[config.mk]
export PLATFORM = ihp-sg13g2
export DESIGN_NAME = uart_regfile_v2
export DESIGN_NICKNAME = d
export VERILOG_FILES = /design/src/rtl/uart_regfile_v2.sv
export SDC_FILE = /design/constraint.sdc
export NUM_CORES = 1
export LEC_CHECK = 0
export BUFFER_PORTS_ARGS = -buffer_cell sg13g2_buf_1
export CAP_MARGIN = 20
export CORE_MARGIN = 20
export CORE_UTILIZATION = 45
export DETAILED_ROUTE_END_ITERATION = 12
export PLACE_DENSITY = 0.83
export SLEW_MARGIN = 15
export SYNTH_ARGS = -nofsm -noshare
export SYNTH_HDL_FRONTEND = slang
export SYNTH_SLANG_ARGS = --single-unit
[constraint.sdc]
create_clock -name clk -period 1.4 [get_ports clk]
set_input_delay 0.07 -clock clk [delete_from_list [all_inputs] [get_ports clk]]
set_output_delay 0.07 -clock clk [all_outputs]
set_load 0.02 [all_outputs]
[src/rtl/uart_regfile_v2.sv]
// rtl/uart_regfile_v2.sv - word-mapped UART register file with W1C interrupt status and push/pop strobes
module uart_regfile_v2 #(
    parameter int          ADDR_W     = 16,
    parameter int unsigned BASE_ADDR  = 0,
    parameter int          DIV_W      = 16,
    parameter int unsigned DIV_RESET  = 434,
    parameter logic [7:0]  CTRL_RESET = 8'h00
) (
    input  logic              clk,
    input  logic              rstb,
    input  logic              wr_en,
    input  logic [3:0]        be,
    input  logic [ADDR_W-1:0] wr_addr,
    input  logic [31:0]       wdata,
    input  logic              rd_en,
    input  logic [ADDR_W-1:0] rd_addr,
    output logic [31:0]       rdata,
    output logic              rd_rdy,
    output logic [7:0]        ctrl,
    output logic [DIV_W-1:0]  baud_div,
    output logic [7:0]        tx_data,
    output logic              tx_push,
    input  logic              tx_busy,
    input  logic              tx_done_evt,
    input  logic [7:0]        rx_data,
    input  logic              rx_valid,
    output logic              rx_pop,
    input  logic              rx_evt,
    input  logic              ovr_evt,
    output logic              irq,
    output logic              addr_err
);

    localparam logic [ADDR_W:0] BASE_EXT = (ADDR_W+1)'(BASE_ADDR);

    // Subtract in ADDR_W+1 bits so the borrow flags addresses below the base.
    function automatic logic [3:0] decode(input logic [ADDR_W-1:0] addr);
        logic [ADDR_W:0] off;
        logic [3:0]      res;
        off      = {1'b0, addr} - BASE_EXT;
        res[3]   = !off[ADDR_W] && (off[ADDR_W-1:5] == '0) && (off[1:0] == 2'b00);
        res[2:0] = off[4:2];
        return res;
    endfunction

    function automatic logic [31:0] merge(input logic [31:0] old_v,
                                          input logic [31:0] new_v,
                                          input logic [3:0]  lanes);
        logic [31:0] res;
        for (int i = 0; i < 4; i++)
            res[8*i +: 8] = lanes[i] ? new_v[8*i +: 8] : old_v[8*i +: 8];
        return res;
    endfunction

    logic [3:0]       w_dec, r_dec;
    logic [7:0]       wr_sel;
    logic [31:0]      rd_val;
    logic [2:0]       int_stat_q, int_stat_nxt, int_en_q, int_en_nxt, int_clr;
    logic [31:0]      scratch_q;

    always_comb begin
        w_dec  = decode(wr_addr);
        r_dec  = decode(rd_addr);
        wr_sel = (wr_en && w_dec[3]) ? (8'd1 << w_dec[2:0]) : 8'd0;

        int_clr      = (wr_sel[5] && be[0]) ? wdata[2:0] : 3'b000;
        int_en_nxt   = (wr_sel[6] && be[0]) ? wdata[2:0] : int_en_q;
        int_stat_nxt = (int_stat_q & ~int_clr) | {ovr_evt, tx_done_evt, rx_evt};

        case (r_dec[2:0])
            3'd0:    rd_val = {24'd0, ctrl};
            3'd1:    rd_val = 32'(baud_div);
            3'd3:    rd_val = {24'd0, rx_data};
            3'd4:    rd_val = {29'd0, irq, rx_valid, tx_busy};
            3'd5:    rd_val = {29'd0, int_stat_q};
            3'd6:    rd_val = {29'd0, int_en_q};
            3'd7:    rd_val = scratch_q;
            default: rd_val = 32'd0;
        endcase
    end

    always_ff @(posedge clk or negedge rstb) begin
        if (!rstb) begin
            rdata      <= 32'd0;
            rd_rdy     <= 1'b0;
            ctrl       <= CTRL_RESET;
            baud_div   <= DIV_W'(DIV_RESET);
            tx_data    <= 8'd0;
            tx_push    <= 1'b0;
            rx_pop     <= 1'b0;
            irq        <= 1'b0;
            addr_err   <= 1'b0;
            int_stat_q <= 3'd0;
            int_en_q   <= 3'd0;
            scratch_q  <= 32'd0;
        end else begin
            // Read data comes from pre-write state, giving read-before-write on collisions.
            rd_rdy   <= rd_en;
            rdata    <= (rd_en && r_dec[3]) ? rd_val : 32'd0;
            rx_pop   <= rd_en && r_dec[3] && (r_dec[2:0] == 3'd3) && rx_valid;
            addr_err <= (wr_en && !w_dec[3]) || (rd_en && !r_dec[3]);
            tx_push  <= wr_sel[2] && be[0];

            if (wr_sel[0] && be[0])
                ctrl <= wdata[7:0];
            if (wr_sel[1])
                baud_div <= DIV_W'(merge(32'(baud_div), wdata, be));
            if (wr_sel[2] && be[0])
                tx_data <= wdata[7:0];
            if (wr_sel[7])
                scratch_q <= merge(scratch_q, wdata, be);

            int_en_q   <= int_en_nxt;
            int_stat_q <= int_stat_nxt;
            irq        <= |(int_stat_nxt & int_en_nxt);
        end
    end

endmodule

==> results of run 1 <==
layout make-up:
type                    instances  area, µm²
flip-flops and latches        107       5240
clock inverters                 5       27.2
clock buffers                  17        392
inverters                      16       90.7
multi-input cells             204       2570
repair buffers                242       2150
fillers                       819       6740
placed cells by master, fill, tap and decap left out:
cell | Yosys | final
nor2_1 | 15 | 15
buf_4 | 0 | 1
nor2_2 | 1 | 1
nand2_2 | 4 | 4
nand4_1 | 12 | 12
a221oi_1 | 2 | 2
mux2_1 | 63 | 63
buf_1 | 12 | 197
or2_1 | 9 | 9
nand3_1 | 2 | 2
nor4_1 | 5 | 5
dlygate4sd3_1 | 0 | 43
a22oi_1 | 25 | 25
inv_1 | 14 | 19
or3_1 | 1 | 1
buf_2 | 3 | 2
nor4_2 | 3 | 3
buf_8 | 1 | 16
and2_1 | 18 | 18
nor3_1 | 6 | 6
a21oi_1 | 6 | 6
inv_2 | 2 | 2
dfrbpq_1 | 107 | 107
nand2_1 | 12 | 12
and4_1 | 1 | 1
o21ai_1 | 11 | 11
mux4_1 | 2 | 2
nand2b_1 | 1 | 1
nor2b_1 | 5 | 5
metal layers:
| metal | up-vias | global-route usage [%] | routed length, µm |
|---|---|---|---|
| Metal1 | 1811 | - | - |
| Metal2 | 1657 | 21.9 | 9940 |
| Metal3 | 93 | 12.8 | 8330 |
| Metal4 | 0 | 0.399 | 608 |
| Metal5 | - | 0 | 0 |
power groups by stage:
stage | clock network, W | registers (W) | logic, W
global placement | 0 | 0.00416 | 0.000188
CTS | 0.00161 | 0.00411 | 0.000268
global route | 0.00171 | 0.00411 | 0.000295
floorplan | 0 | 0.00417 | 0.0000580
detailed placement | 0 | 0.00416 | 0.000197
finish | 0.00159 | 0.00411 | 0.000272
repair_timing:
item | CTS | global route
hold buffers | 43 | 0
setup buffers | 0 | 0
hold endpoints to repair | 63 | 0
path summary, 6_finish.rpt:
path                            cells after the start            to  slack [ns]
worst min-delay path                                3      rdata[7]        0.02
max in group asynchronous                           4  baud_div[15]        0.83
worst min register to register                      1     rdata[19]        0.27
worst max-delay path                                7        rx_pop        0.15
worst max register to register                      5      rdata[2]        0.66
min in group asynchronous                           2   baud_div[0]        0.18
cells by family after synthesis:
kind of cell	count (synthesis)	share of synthesized area (%)
compound gates	44	5.62
mux	65	15.1
simple gates	95	11.1
buf+inv	33	3.39
flops	107	64.8
flip-flops by register name, summed over array words and instances (netlist names):
name / cells
addr_err: 1
rd_rdy: 1
baud_div: 16
int_stat_q: 3
tx_push: 1
irq: 1
scratch_q: 32
tx_data: 8
rdata: 32
rx_pop: 1
int_en_q: 3
ctrl: 8
synth_stat cells:
cell      instances  area (µm²)
or2_1             9        81.6
nor2_1           15         109
a21oi_1           6        54.4
nor3_1            6        54.4
nor2_2            1        10.9
nand4_1          12         131
a22oi_1          25         271
inv_1            14        76.2
mux4_1            2        76.2
nand2_1          12        87.1
nand3_1           2        18.1
nor4_1            5        54.4
nor4_2            3        65.3
o21ai_1          11        99.8
and2_1           18         163
nand2b_1          1        9.07
or3_1             1        12.7
buf_16            1        45.4
dfrbpq_1        107        5240
buf_2             3        27.2
mux2_1           63        1140
buf_1            12        87.1
a221oi_1          2        29.0
and4_1            1        14.5
nand2_2           4        43.5
buf_8             1        23.6
inv_2             2        14.5
nor2b_1           5        45.4
worst reg2reg max path: cells and delay by family, from the launching register on:
kind | cells | stage delay (ns)
AOI/OAI and AO/OA | 3 | 0.25
buffers and inverters | 1 | 0.05
DFF | 1 | 0.19
muxes | 1 | 0.12
through the flow:
step	cells	worst slack (ns)
finish	591	0.153
global route	591	0.126
CTS	591	0.207
detailed placement	526	0.0853
global placement	525	0.139
floorplan	344	0.143
==> metrics.txt, run 1 <==
P_leak 494 nW; antenna violations before repair 0; fraction of layout cells with a size suffix above 1 4.91%; final hold vios 0; RSZ-0062 raised after global routing no; CP required 1.62 ns; CTS Buf Count 17; slowest stage cell, crit path dlygate4sd3_1; routability cong. 0.609; syn_nets 429; clock share of power 26.6%; post-route clock skew 0.00233 ns; Syn. warnings 1; CP bufs+invs 5; Post-DP HPWL 14500 µm; worst skew pair latency 0.34 ns; part of the power in combinational logic 4.6%; die height 174 µm; Total Wirelength 18900 µm; PortBufs 153; Avg Vias per Cell 6.03; Top delay family on crit path buffers and inverters; Worst Setup SP rd_en; clock slew at reported path FFs 0.04 ns; maximum buffer depth of the clock tree 2; Setup crit end kind flop; CP max FO 6; Seq pwr share 68.8%; Seq cells post-synth 107; DRC 0; vias post-DR 3561; Largest stage delay, worst path 0.44 ns; Finished Core Util 60.9%; Cell variety after synth 28; critical path, cell by cell dlygate4sd3_1, buf_1, inv_1, or2_1, buf_1, nor4_1, dlygate4sd3_1; WHS 0.0178 ns; Startpoint Class input pin; gr usage total 8.48%; Final min period 1.25 ns; # setup viols final 0; Pre-antenna DRT Iters 4; H-tree Lvls 4; DR iter-0 viols 147; Post-DP Area 0.00936 mm²; post-CTS resize count 0; Slew Viols, Final 0; Achievable Freq 802 MHz; Least-Margin Pin Slew 0.327 ns; syn avg cell area 23.5 µm²; Cells after Synth 344; vias in the first global route 3688; Core Box Area 0.0172 mm²; Sw Share 14.3%; pin count of the biggest net entering global routing 17; Pint 0.00512 W; antenna violation net count after detailed routing 0; first-pass GRT wire length 28700 µm; run status finished with violations; TritonCTS clock tree built; hold_sp rd_addr[4]; failing checks max-fanout violations; Ports 154; synthesized cell area 0.00809 mm²; Die W 174 µm; max-fanout violation count 1; worst r2r src int_en_q[2]; tapcell count 0; clk sinks 107; Tot Pwr 0.00598 W; total congestion overflow 0; cell area after layout 0.0105 mm²; PD cells 570 mW/mm²; clock root cell buf_4; Initial Utilization 47.0%; IR drop worst, VDD 0.00396 V; post-synthesis sequential area ratio 64.8%; worst hold path type in2reg; fin nets 673; die area 0.0303 mm²; DR WL/cell 31.9 µm; max-cap violations 0; Slew headroom 86.9%; # rows 34; NetSw 0.000855 W; Worst Path Arrival 1.47 ns; area grow syn2layout 29.5%; antenna diode count 0; Sum Neg Setup Slack 0 ns; final worst-path cycle share 89.1%; Setup CP Type in2reg
(Power assumes the default switching activity.)
==> inputs of run 2 (changes only) <==
--- a/config.mk
+++ b/config.mk
@@ -5,12 +5,12 @@
 export SDC_FILE = /design/constraint.sdc
 export NUM_CORES = 1
 export LEC_CHECK = 0
-export BUFFER_PORTS_ARGS = -buffer_cell sg13g2_buf_1
 export CAP_MARGIN = 20
 export CORE_MARGIN = 20
 export CORE_UTILIZATION = 45
 export DETAILED_ROUTE_END_ITERATION = 12
-export PLACE_DENSITY = 0.83
+export DONT_BUFFER_PORTS = 1
+export PLACE_DENSITY = 0.65
 export SLEW_MARGIN = 15
 export SYNTH_ARGS = -nofsm -noshare
 export SYNTH_HDL_FRONTEND = slang
==> run 2 against run 1 <==
Net effect:
- the run ends with negative hold slack, max-fanout violations unresolved
- design area shrank 9.2%
- via count shrank 19%
- non-clock buffer count shrank 163
- sequential share of layout area grew 5.1 points
- fmax shrank 0.16%
- critical path depth is the same
- highest routed layer unchanged
==> metrics.txt, run 2 (synthesis results as in run 1) <==
WHS -0.162 ns (-0.180 ns); Post-DP HPWL 12000 µm (-17%); # hold bufs at CTS 63 (+47%); run status finished with violations; CP max FO 4 (-2); Initial Utilization 47.0% (unchanged); Achievable Freq 801 MHz (-0.16%); routability cong. 0.622 (+2.2%); Post-CTS Setup Bufs 0 (unchanged); worst r2r src baud_div[2]; Total Wirelength 16800 µm (-11%); post-route clock skew 0.00321 ns (+0.000882 ns); post-CTS resize count 0 (unchanged); max-cap violations 0 (unchanged); Sum Neg Setup Slack 0 ns (unchanged); max-fanout violation count 1 (unchanged); DR iter-0 viols 102 (-31%); antenna violation net count after detailed routing 0 (unchanged); area grow syn2layout 17.5%; cell mode on critical path dlygate4sd3_1; Layout Cells excl Fill 428 (-28%); DRC 0 (unchanged); die area 0.0303 mm² (unchanged); Worst Path Arrival 1.46 ns (about the same); CTS Buf Count 17 (unchanged); vias post-DR 2881 (-19%); clock slew at reported path FFs 0.04 ns (about the same); R2R cell count 5 (unchanged); die height 174 µm (unchanged); gr usage total 7.44% (-1.0 points); worst hold path type in2async; Least-Margin Pin Slew 0.472 ns (+0.144 ns); post-placement cell count 341 (-35%); Core Box Area 0.0172 mm² (unchanged); antenna violations before repair 0 (unchanged); most common cell after layout, fill and taps aside dfrbpq_1; Top Registers rdata x32, scratch_q x32, baud_div x16; CP required 1.62 ns (about the same); cell area after layout 0.00951 mm² (-9.2%); CP bufs+invs 2 (-3); Top delay family on crit path buffers and inverters; maximum buffer depth of the clock tree 2 (unchanged); Ports 154 (unchanged); Pre-antenna DRT Iters 4 (unchanged); Largest stage delay, worst path 0.41 ns (-0.03 ns); Setup CP Type in2reg; clock root cell buf_4; final hold vios 107 (+107); Setup crit end kind flop; H-tree Lvls 4 (unchanged); clk sinks 107 (unchanged); vias in the first global route 3115 (-16%); total congestion overflow 0 (unchanged); PD cells 618 mW/mm² (+8.4%); final worst-path cycle share 89.2% (+0.14 points); # rows 34 (unchanged); Slew Viols, Final 0 (unchanged); Finished Core Util 55.2% (-5.6 points); pin count of the biggest net entering global routing 108 (+91); first-pass GRT wire length 24700 µm (-14%); slowest stage cell, crit path dlygate4sd3_1; tapcell count 0 (unchanged); Startpoint Class input pin; fraction of layout cells with a size suffix above 1 7.24% (+2.3 points); Avg Vias per Cell 6.73 (+12%); fin nets 510 (-24%); worst r2r dst rdata[2]; commonest non-fill, non-tap cells in the layout dfrbpq_1, mux2_1, dlygate4sd3_1; # setup viols final 0 (unchanged); failing checks negative hold slack, max-fanout violations; PortBufs 0 (-100%); RSZ-0062 raised after global routing no; worst skew pair latency 0.33 ns (about the same); Final min period 1.25 ns (+0.00196 ns); antenna diode count 0 (unchanged); TritonCTS clock tree built; Slew headroom 81.2% (-5.7 points); P_leak 548 nW (+11%); Post-DP Area 0.00805 mm² (-14%); IR drop worst, VDD 0.0117 V (+190%); DR WL/cell 39.1 µm (+23%); critical path, cell by cell dlygate4sd3_1, nand3_1, nor2_1, dlygate4sd3_1, nand4_1, a22oi_1, or3_1; Die W 174 µm (unchanged); reg2reg setup slack 0.24 ns (-0.42 ns)
==> run 2: changes by cell type in the layout (fill, tap and decap cells not counted), sizes merged <==
| cell | change |
|---|---|
| dlygate4sd3 | +20 |
| buf | -183 |
==> run 2: where the power goes <==
| group | internal (W) | total, W | switching [W] |
|---|---|---|---|
| Clock | 0.000873 | 0.00159 | 0.000717 |
| Combinational | 0.000111 | 0.000172 | 0.0000615 |
| Sequential | 0.00411 | 0.00412 | 0.00000295 |
==> run 2: layout make-up <==
type / instances / area [µm²]
fill: 874 / 7700
sequential: 107 / 5240
multi-input combinational: 204 / 2570
timing repair buffer: 79 / 1180
clock buffer: 17 / 392
inverter: 16 / 90.7
clock inverter: 5 / 27.2
==> run 2: through the flow <==
step / hold slack [ns] / setup slack, ns / power, W
after detailed placement: 0.103 / 0.0850 / 0.00422
after CTS: -0.148 / 0.177 / 0.00591
after global routing: -0.153 / 0.110 / 0.00603
after global placement: 0.103 / 0.110 / 0.00422
final: -0.162 / 0.151 / 0.00588
after floorplan: 0.102 / 0.143 / 0.00422
==> run 2: worst max path at each step <==
stage	depth (start not counted)	start	slack (ns)	to
global route	7	wr_en	0.11	irq
detailed placement	6	wr_addr[6]	0.09	baud_div[10]
finish	7	wr_en	0.15	irq
global placement	6	wr_addr[6]	0.11	baud_div[15]
floorplan	6	wr_addr[6]	0.14	ctrl[2]
CTS	7	wr_en	0.18	irq
==> run 2: routing by layer <==
metal | global-route usage (%) | wire length [µm]
Metal3 | 12.0 | 7570
Metal4 | 0 | 393
Metal2 | 18.5 | 8790
Metal5 | 0 | 0
==> inputs of run 3 (changes only) <==
--- a/config.mk
+++ b/config.mk
@@ -5,12 +5,13 @@
 export SDC_FILE = /design/constraint.sdc
 export NUM_CORES = 1
 export LEC_CHECK = 0
+export BUFFER_PORTS_ARGS = -buffer_cell sg13g2_buf_1
 export CAP_MARGIN = 20
 export CORE_MARGIN = 20
 export CORE_UTILIZATION = 45
+export CTS_CLUSTER_SIZE = 4
 export DETAILED_ROUTE_END_ITERATION = 12
-export DONT_BUFFER_PORTS = 1
-export PLACE_DENSITY = 0.65
+export PLACE_DENSITY = 0.75
 export SLEW_MARGIN = 15
 export SYNTH_ARGS = -nofsm -noshare
 export SYNTH_HDL_FRONTEND = slang
==> run 3 against run 2 <==
Net effect:
- the flow finishes with violations (max-fanout violations)
- clock power is essentially flat
- flip-flop and latch count is the same
- global-route usage grew 0.42 points
- combinational power grew 59%
- die area is the same
- critical path depth is the same
- first-iteration DRC count grew 46%
- critical path type unchanged
==> metrics.txt, run 3 (synthesis results as in run 1) <==
run status finished with violations; failing checks max-fanout violations; Startpoint Class input pin; antenna diode count 0 (unchanged); Top Registers rdata x32, scratch_q x32, baud_div x16; die height 174 µm (unchanged); worst skew pair latency 0.33 ns (about the same); final hold vios 0 (-100%); Finished Core Util 61.0% (+5.8 points); Setup CP Type in2reg; GRT busiest layer Metal2; critical path, cell by cell dlygate4sd3_1, buf_1, inv_1, nor4_1, nand4_1, nor4_1, dlygate4sd3_1; fin nets 671 (+32%); clock root cell buf_4; Achievable Freq 771 MHz (-3.7%); antenna violations before repair 0 (unchanged); first-pass GRT wire length 26700 µm (+8.0%); CP max FO 7 (+3); CTS Buf Count 17 (unchanged); clk sinks 107 (unchanged); final worst-path cycle share 92.7% (+3.4 points); P_leak 494 nW (-9.8%); area grow syn2layout 29.8%; DRC 0 (unchanged); Least-Margin Pin Slew 0.335 ns (-0.136 ns); tapcell count 0 (unchanged); maximum buffer depth of the clock tree 2 (unchanged); vias post-DR 3405 (+18%); routing usage on Metal2 18.8% (+0.30 points); Worst Path Arrival 1.51 ns (+0.05 ns); Setup crit end kind flop; Die W 174 µm (unchanged); setup ws final 0.103 ns (-0.0482 ns); # rows 34 (unchanged); Post-DP HPWL 14000 µm (+17%); worst hold path type in2reg; Post-CTS Setup Bufs 0 (unchanged); commonest non-fill, non-tap cells in the layout buf_1, dfrbpq_1, mux2_1; # setup viols final 0 (unchanged); routability cong. 0.607 (-2.5%); max-cap violations 0 (unchanged); Core Box Area 0.0172 mm² (unchanged); most common cell after layout, fill and taps aside buf_1; Sum Neg Setup Slack 0 ns (unchanged); Initial Utilization 47.0% (unchanged); vias in the first global route 3680 (+18%); slowest stage cell, crit path dlygate4sd3_1; Final min period 1.30 ns (+0.0482 ns); Slew headroom 86.6% (+5.4 points); PortBufs 153 (+153); Ports 154 (unchanged); DR WL/cell 29.9 µm (-24%); total congestion overflow 0 (unchanged); Slew Viols, Final 0 (unchanged); GR Util Metal4 0.192% (+0.19 points); # hold bufs at CTS 42 (-33%); fraction of layout cells with a size suffix above 1 6.79% (-0.45 points); TritonCTS clock tree built; CP required 1.62 ns (about the same); gr usage total 7.86% (+0.42 points); max-fanout violation count 1 (unchanged); Largest stage delay, worst path 0.40 ns (about the same); antenna violation net count after detailed routing 0 (unchanged); Total Wirelength 17600 µm (+5.0%); IR drop worst, VDD 0.00742 V (-36%); die area 0.0303 mm² (unchanged); post-place setup slack 0.0222 ns (-0.0628 ns); post-route clock skew 0.00311 ns (-0.000105 ns); H-tree Lvls 4 (unchanged); Pre-antenna DRT Iters 4 (unchanged); Metal3 usage 13.1% (+1.1 points); Fillers 834 (-4.6%); Avg Vias per Cell 5.78 (-14%); PD cells 567 mW/mm² (-8.4%); DR iter-0 viols 149 (+46%); pin count of the biggest net entering global routing 17 (-84%); clock slew at reported path FFs 0.04 ns (about the same); post-CTS resize count 0 (unchanged); RSZ-0062 raised after global routing no; Tot Pwr 0.00595 W (+1.2%)
run 3: cell count changes in the layout (fill, tap and decap cells not counted):
cell,change
buf_1,+171
buf_8,-2
buf_4,+2
dlygate4sd3_1,-19
buf_2,+9
run 3: per-layer routing:
metal	wire length, µm	part of all wire (%)	vias up
Metal1	-	-	1802
Metal2	8930	51	1542
Metal3	8220	47	61
Metal4	449	2.6	0
Metal5	0	0	-
run 3: path summary, 6_finish.rpt:
path / end / startpoint / slack (ns) / cells after the start
max: tx_push / be[0] / 0.10 / 7
min: addr_err / rd_addr[1] / 0.01 / 5
max reg2reg: rdata[2] / scratch_q[2] / 0.70 / 5
min reg2reg: rdata[19] / scratch_q[19] / 0.28 / 1
max in group asynchronous: rdata[12] / rstb / 0.90 / 3
min in group asynchronous: baud_div[4] / rstb / 0.09 / 1
run 3: per-stage QoR:
| stage | instance area, µm² | std cells | hold slack, ns |
|---|---|---|---|
| after global routing | 10500 | 589 | 0.00674 |
| after CTS | 10500 | 587 | 0.00256 |
| after detailed placement | 9360 | 523 | 0.180 |
| after global placement | 9360 | 523 | 0.180 |
| after floorplan | 8090 | 344 | 0.102 |
| final | 10500 | 589 | 0.0120 |
run 3: area by class of cell:
cell class | count | area, µm² | area share [%]
flip-flops and latches | 107 | 5240 | 49.9
multi-input cells | 204 | 2570 | 24.5
repair buffers | 240 | 2180 | 20.7
clock buffers | 17 | 392 | 3.73
clock inverters | 5 | 27.2 | 0.259
inverters | 16 | 90.7 | 0.864
run 3: report_power, final:
part | total [W] | internal (W) | switching [W]
registers | 0.00411 | 0.00411 | 0.000000443
clock network | 0.00156 | 0.000873 | 0.000690
logic | 0.000274 | 0.000138 | 0.000136
run 3: worst max-delay path, delay by kind of cell:
family | cells | cell delay (ns)
AND/OR/NAND/NOR | 3 | 0.47
buffers and inverters | 4 | 0.98
